===== src/rtl/multi_seq_acc_if.sv =====
// Operand/result handshake bundle for multi_seq_acc.
// master: operand scheduler side; slave: the multiplier.
interface multi_seq_acc_if #(
    parameter int RADIX = 78
);
    logic               in_valid;
    logic               in_ready;
    logic [RADIX-1:0]   a;
    logic [RADIX-1:0]   b;
    logic               out_valid;
    logic               out_ready;
    logic [2*RADIX-1:0] prod;

    modport master (
        output in_valid, a, b, out_ready,
        input  in_ready, out_valid, prod
    );

    modport slave (
        input  in_valid, a, b, out_ready,
        output in_ready, out_valid, prod
    );
endinterface


===== src/rtl/multi_seq_acc.sv =====
// Time-multiplexed limb multiplier: one limb product per cycle, shift-accumulated.
// Optional partial-product tap outputs when MULTI_PP_TAP_EN is defined.
module multi_seq_acc #(
    parameter int RADIX   = 78,
    parameter int A_LIMB  = 26,
    parameter int B_LIMB  = 17,
    parameter int DSP_LAT = 3,
    localparam int NA = (RADIX + A_LIMB - 1) / A_LIMB,
    localparam int NB = (RADIX + B_LIMB - 1) / B_LIMB,
    localparam int NK = NA * NB,
    localparam int KW = (NK > 1) ? $clog2(NK) : 1,
    localparam int PW = A_LIMB + B_LIMB
) (
    input logic clk,
    input logic rst,
    multi_seq_acc_if.slave bus
`ifdef MULTI_PP_TAP_EN
    ,
    output logic          pp_valid,
    output logic [KW-1:0] pp_idx,
    output logic [PW-1:0] pp_data
`endif
);
    localparam int AW = NA * A_LIMB;
    localparam int BW = NB * B_LIMB;
    localparam int RW = 2 * RADIX;
    localparam int IW = (NA > 1) ? $clog2(NA) : 1;
    localparam int JW = (NB > 1) ? $clog2(NB) : 1;
    localparam int L  = DSP_LAT - 1;

    typedef enum logic [1:0] {IDLE, ISSUE, DRAIN, DONE} state_t;

    state_t state, state_nx;

    logic [AW-1:0] a_q;
    logic [BW-1:0] b_q;
    logic [KW-1:0] k;
    logic [IW-1:0] i;
    logic [JW-1:0] j;
    logic [RW-1:0] acc;
    logic          ret_last;

    logic [DSP_LAT-1:0] pv;
    logic [PW-1:0]      pd [DSP_LAT];
    logic [IW-1:0]      pi [DSP_LAT];
    logic [JW-1:0]      pj [DSP_LAT];
`ifdef MULTI_PP_TAP_EN
    logic [KW-1:0]      pk [DSP_LAT];
`endif

    logic              accept;
    logic              issue;
    logic              retire;
    logic              k_last;
    logic [A_LIMB-1:0] a_limb;
    logic [B_LIMB-1:0] b_limb;
    logic [PW-1:0]     mul;
    logic [RW-1:0]     addend;

    assign accept = bus.in_valid && (state == IDLE);
    assign issue  = (state == ISSUE);
    assign retire = pv[L];
    assign k_last = (k == KW'(NK - 1));

    // Padded limbs read back as zero because a_q/b_q are zero-extended.
    assign a_limb = a_q[int'(i) * A_LIMB +: A_LIMB];
    assign b_limb = b_q[int'(j) * B_LIMB +: B_LIMB];
    assign mul    = PW'(a_limb) * PW'(b_limb);
    assign addend = RW'(pd[L]) << (int'(pi[L]) * A_LIMB + int'(pj[L]) * B_LIMB);

    assign bus.in_ready  = (state == IDLE);
    assign bus.out_valid = (state == DONE);
    assign bus.prod      = acc;

    always_comb begin
        state_nx = state;
        unique case (state)
            IDLE:    if (bus.in_valid)  state_nx = ISSUE;
            ISSUE:   if (k_last)        state_nx = DRAIN;
            DRAIN:   if (ret_last)      state_nx = DONE;
            DONE:    if (bus.out_ready) state_nx = IDLE;
            default:                    state_nx = IDLE;
        endcase
    end

    always_ff @(posedge clk) begin
        if (rst) begin
            state    <= IDLE;
            k        <= '0;
            i        <= '0;
            j        <= '0;
            acc      <= '0;
            pv       <= '0;
            ret_last <= 1'b0;
            a_q      <= '0;
            b_q      <= '0;
        end else begin
            state    <= state_nx;
            pv[0]    <= issue;
            for (int s = 1; s < DSP_LAT; s++) pv[s] <= pv[s-1];
            // Tags retire in issue order, so the last tag marks completion.
            ret_last <= retire && (pi[L] == IW'(NA - 1)) && (pj[L] == JW'(NB - 1));
            if (accept) begin
                a_q <= AW'(bus.a);
                b_q <= BW'(bus.b);
                acc <= '0;
                k   <= '0;
                i   <= '0;
                j   <= '0;
            end else begin
                if (retire) acc <= acc + addend;
                if (issue) begin
                    k <= k_last ? '0 : k + KW'(1);
                    if (j == JW'(NB - 1)) begin
                        j <= '0;
                        i <= (i == IW'(NA - 1)) ? '0 : i + IW'(1);
                    end else begin
                        j <= j + JW'(1);
                    end
                end
            end
        end
    end

    always_ff @(posedge clk) begin
        pd[0] <= mul;
        pi[0] <= i;
        pj[0] <= j;
`ifdef MULTI_PP_TAP_EN
        pk[0] <= k;
`endif
        for (int s = 1; s < DSP_LAT; s++) begin
            pd[s] <= pd[s-1];
            pi[s] <= pi[s-1];
            pj[s] <= pj[s-1];
`ifdef MULTI_PP_TAP_EN
            pk[s] <= pk[s-1];
`endif
        end
    end

`ifdef MULTI_PP_TAP_EN
    assign pp_valid = pv[L];
    assign pp_idx   = pk[L];
    assign pp_data  = pd[L];
`endif
endmodule

===== src/flat_wrapper.sv =====
// flat-port wrapper written by rule: the top's interface ports become plain ports
module multi_seq_acc_flat 
#(
    parameter int RADIX   = 78,
    parameter int A_LIMB  = 26,
    parameter int B_LIMB  = 17,
    parameter int DSP_LAT = 3,
    localparam int NA = (RADIX + A_LIMB - 1) / A_LIMB,
    localparam int NB = (RADIX + B_LIMB - 1) / B_LIMB,
    localparam int NK = NA * NB,
    localparam int KW = (NK > 1) ? $clog2(NK) : 1,
    localparam int PW = A_LIMB + B_LIMB
)
  (clk, rst, bus_in_valid, bus_a, bus_b, bus_out_ready, bus_in_ready, bus_out_valid, bus_prod);
  multi_seq_acc_if #(.RADIX(RADIX)) bus_i ();
  input logic clk;
  input logic rst;
  input wire logic [$bits(bus_i.in_valid)-1:0] bus_in_valid;
  input wire logic [$bits(bus_i.a)-1:0] bus_a;
  input wire logic [$bits(bus_i.b)-1:0] bus_b;
  input wire logic [$bits(bus_i.out_ready)-1:0] bus_out_ready;
  output wire logic [$bits(bus_i.in_ready)-1:0] bus_in_ready;
  output wire logic [$bits(bus_i.out_valid)-1:0] bus_out_valid;
  output wire logic [$bits(bus_i.prod)-1:0] bus_prod;
  assign bus_i.in_valid = bus_in_valid;
  assign bus_i.a = bus_a;
  assign bus_i.b = bus_b;
  assign bus_i.out_ready = bus_out_ready;
  assign bus_in_ready = bus_i.in_ready;
  assign bus_out_valid = bus_i.out_valid;
  assign bus_prod = bus_i.prod;
  multi_seq_acc #(.RADIX(RADIX), .A_LIMB(A_LIMB), .B_LIMB(B_LIMB), .DSP_LAT(DSP_LAT)) u_core (.clk(clk), .rst(rst), .bus(bus_i));
endmodule

===== config.mk =====
export PLATFORM = ihp-sg13g2
export DESIGN_NAME = multi_seq_acc_flat
export DESIGN_NICKNAME = d
export VERILOG_FILES = /design/src/rtl/multi_seq_acc_if.sv /design/src/rtl/multi_seq_acc.sv /design/src/flat_wrapper.sv
export SDC_FILE = /design/constraint.sdc
export NUM_CORES = 2
export LEC_CHECK = 0
export BUFFER_PORTS_ARGS = -buffer_cell sg13g2_buf_2
export CAP_MARGIN = 20
export CORE_MARGIN = 35
export CORE_UTILIZATION = 52
export CTS_BUF_LIST = sg13g2_buf_16
export DETAILED_ROUTE_END_ITERATION = 10
export GPL_TIMING_DRIVEN = 0
export HOLD_SLACK_MARGIN = 0.15
export PLACE_DENSITY = 0.79
export SLEW_MARGIN = 20
export SYNTH_ARGS = -nofsm -noshare
export SYNTH_HDL_FRONTEND = slang
export SYNTH_SLANG_ARGS = --single-unit

===== constraint.sdc =====
create_clock -name clk -period 6.36 [get_ports clk]
set_input_delay 0.954 -clock clk [delete_from_list [all_inputs] [get_ports clk]]
set_output_delay 0.954 -clock clk [all_outputs]
set_load 0.02 [all_outputs]

==> impl_metrics.toml <==
[global_routing]
grt_pass1_wl_mm = 473
grt_use_total_pct = 14.5
overflow = 0
grt_pass1_vias = 63136
antenna_found_initial = 0
grt_max_degree = 17

[critical_path]
timing.critical_path.to_type = "register"
arrival_ns = 6.35
slowest_stage = "a221oi_1"
path_max_fanout = 8
cp-start-kind = "register"
crit_path_max_incr_delay_ns = 0.42
setup.worst_path.class = "reg -> reg"
cp.required_ns = 6.57
crit_top_cell = "buf_1"

[timing]
fin_setup_tns_ns = 0
maxSlewHeadroom_pct = 74.5
setup_viol = 0
period_needed_ns = 6.14
max_freq_ghz = 0.163
hold_viol = 0
fin_crit_sh_pct = 96.6
finalClockSkew_ns = 0.0669
worst-slew-pin-transition_ns = 0.639
slew_violations = 0
drv_fanout = 1

[floorplanning]
ioPinCount = 318
die_y_um = 530
die_w_um = 530
core_um2 = 208000
taps = 0
rows = 120
die_area_um2 = 281000
initial_core_util_pct = 52.8

[synthesis]
synth_cells = 9077
synth_area_um2 = 110000
synthDistinctLibCells = 43
ys_seq_area_share_pct = 21.0
yosysWarnings = 4
synth.avg_cell_area_um2 = 12.1
synthFlopType = "dfrbpq_1"
ys_ff_latch = 471

[power_and_ir_drop]
clockPowerShare_pct = 27.8
vdd_drop_max_mv = 6.21
p_leak_nw = 5790
internal_power_w = 0.00741
power_frac_seq_pct = 43.4
switching_share_pct = 27.3
cellPowerDensity_nw_per_um2 = 80.9
p_sw_w = 0.00279
power_frac_comb_pct = 28.8

[run_status]
status = "finished with violations"
violations = "fanout limit"

[worst_hold_path]
hold_path.class = "reg -> reg"

[route]
drt_wl_total_mm = 334
drc = 0
wl_per_cell_um = 31.5
ant_nets = 0
vias_per_cell = 6.64
first_pass_iters = 7
routed-via-count = 70281
drt_iter0_drc = 6946

[place]
dp_cells = 10231
hpwlAfterDp_mm = 278
portBuffers = 316
gp_congestion = 0.636

[clock_network]
clock_latency_ns = 0.38
clk_pin_slew_ns = 0.03
htreeDepth = 4
numClockSinks = 471
cts-root-buf = "buf_16"
tritoncts = "built"
cts.path.max_buffers = 3
numCtsBuffers = 77

[flow_run]
cap_violations = 0

[cells_and_area]
utilization_pct = 60.6
drive_gt1_share_pct = 11.0
syn_to_final_growth_pct = 14.8
layout_common_cells = "buf_1, nand2_1, nor2_1"
instances_no_fill = 10581
final_common_cell = "buf_1"
fin_nets = 10735
-- timing repair --
| item | in CTS | in global routing |
|---|---|---|
| resized for setup | 96 | 274 |
| endpoints found under the hold margin | 0 | 15 |
| setup endpoints to repair | 48 | 37 |
| hold buffers | 0 | 14 |
| pin swaps | 31 | 168 |
| setup buffers | 63 | 199 |
-- cell families after synthesis --
family          after synthesis  share of synthesized area (%)
compound gates             1988                           18.5
xor+xnor                   1048                           13.8
other cells                   1                        0.00660
mux                         333                           6.06
flops                       471                           21.0
buf+inv                    1502                           12.3
simple gates               3734                           28.3
-- sequential cells by signal, summed over array words and instances, names as in the netlist --
signal and count:
u_core.bus.prod 156, u_core.pi 6, u_core.i 2, u_core.pj 9, u_core.ret_last 1, u_core.b_q 78, u_core.state 2, u_core.a_q 78
u_core.pd 129, u_core.pv 3, u_core.j 3, u_core.k 4
-- Yosys cell counts, types with 214 or more instances --
cell	n	share of area, %
nand2_1	1228	8.1
nor2_1	1012	6.7
buf_1	843	5.6
xnor2_1	758	10
a21oi_1	705	5.8
o21ai_1	640	5.3
dfrbpq_1	471	21
mux2_1	300	5.0
xor2_1	290	3.8
and2_1	245	2.0
a22oi_1	228	2.2
nand3_1	227	1.9
inv_1	225	1.1
a21o_1	218	2.5
buf_2	214	1.8
-- through the flow --
step                      hold slack (ns)  power, W  setup slack, ns  instance area, um2
final                               0.180    0.0102            0.219              126000
after global routing                0.147    0.0105          -0.0829              126000
after CTS                           0.179   0.00993         0.000868              123000
after detailed placement            0.184   0.00709           -0.867              119000
after global placement              0.184   0.00690            0.107              116000
after floorplan                     0.184   0.00625             1.63              113000
-- power by group through the flow --
stage | Sequential [W] | Clock [W] | Combinational (W)
2_1_floorplan | 0.00443 | 0 | 0.00182
3_3_place_gp | 0.00445 | 0 | 0.00245
3_5_place_dp | 0.00446 | 0 | 0.00263
4_1_cts | 0.00443 | 0.00284 | 0.00266
5_1_grt | 0.00445 | 0.00296 | 0.00310
6_report | 0.00443 | 0.00284 | 0.00294
-- worst paths after layout --
check	startpoint	endpoint	slack (ns)	cells after the start
min	u_core.pd[0][33]	u_core.pd[0][76]	0.18	0
max	u_core.pj[0][6]	u_core.bus.prod[36]	0.22	58
min reg2reg	u_core.pd[0][33]	u_core.pd[0][76]	0.18	0
max reg2reg	u_core.pj[0][6]	u_core.bus.prod[36]	0.22	58
-- layer usage --
| layer | wire length [um] | global-route usage [%] | vias up | share of wire (%) |
|---|---|---|---|---|
| Metal3 | 134000 | 21.6 | 5275 | 40 |
| Metal1 | - | - | 32894 | - |
| Metal4 | 53600 | 4.54 | 441 | 16 |
| Metal5 | 4460 | 0.293 | - | 1.3 |
| Metal2 | 142000 | 32.9 | 31671 | 42 |
-- critical path: cells and delay by family (launching register included) --
family	cells	cell delay [ns]
xor gates and xnor gates	2	0.23
and+or+nand+nor	8	0.88
AOI/OAI and AO/OA	8	1.45
DFF	1	0.19
buffers and inverters	40	3.28
-- layout make-up --
type / instances / area, um2
antenna: 1 / 5.44
fill: 11615 / 82100
multi-input combinational: 7103 / 73700
timing repair buffer: 959 / 8710
inverter: 230 / 1270
buffer: 1262 / 12300
sequential: 471 / 23100
clock buffer: 81 / 3670
clock inverter: 3 / 27.2
tie: 471 / 3420
Note: power is estimated with default switching activity, not from simulation.
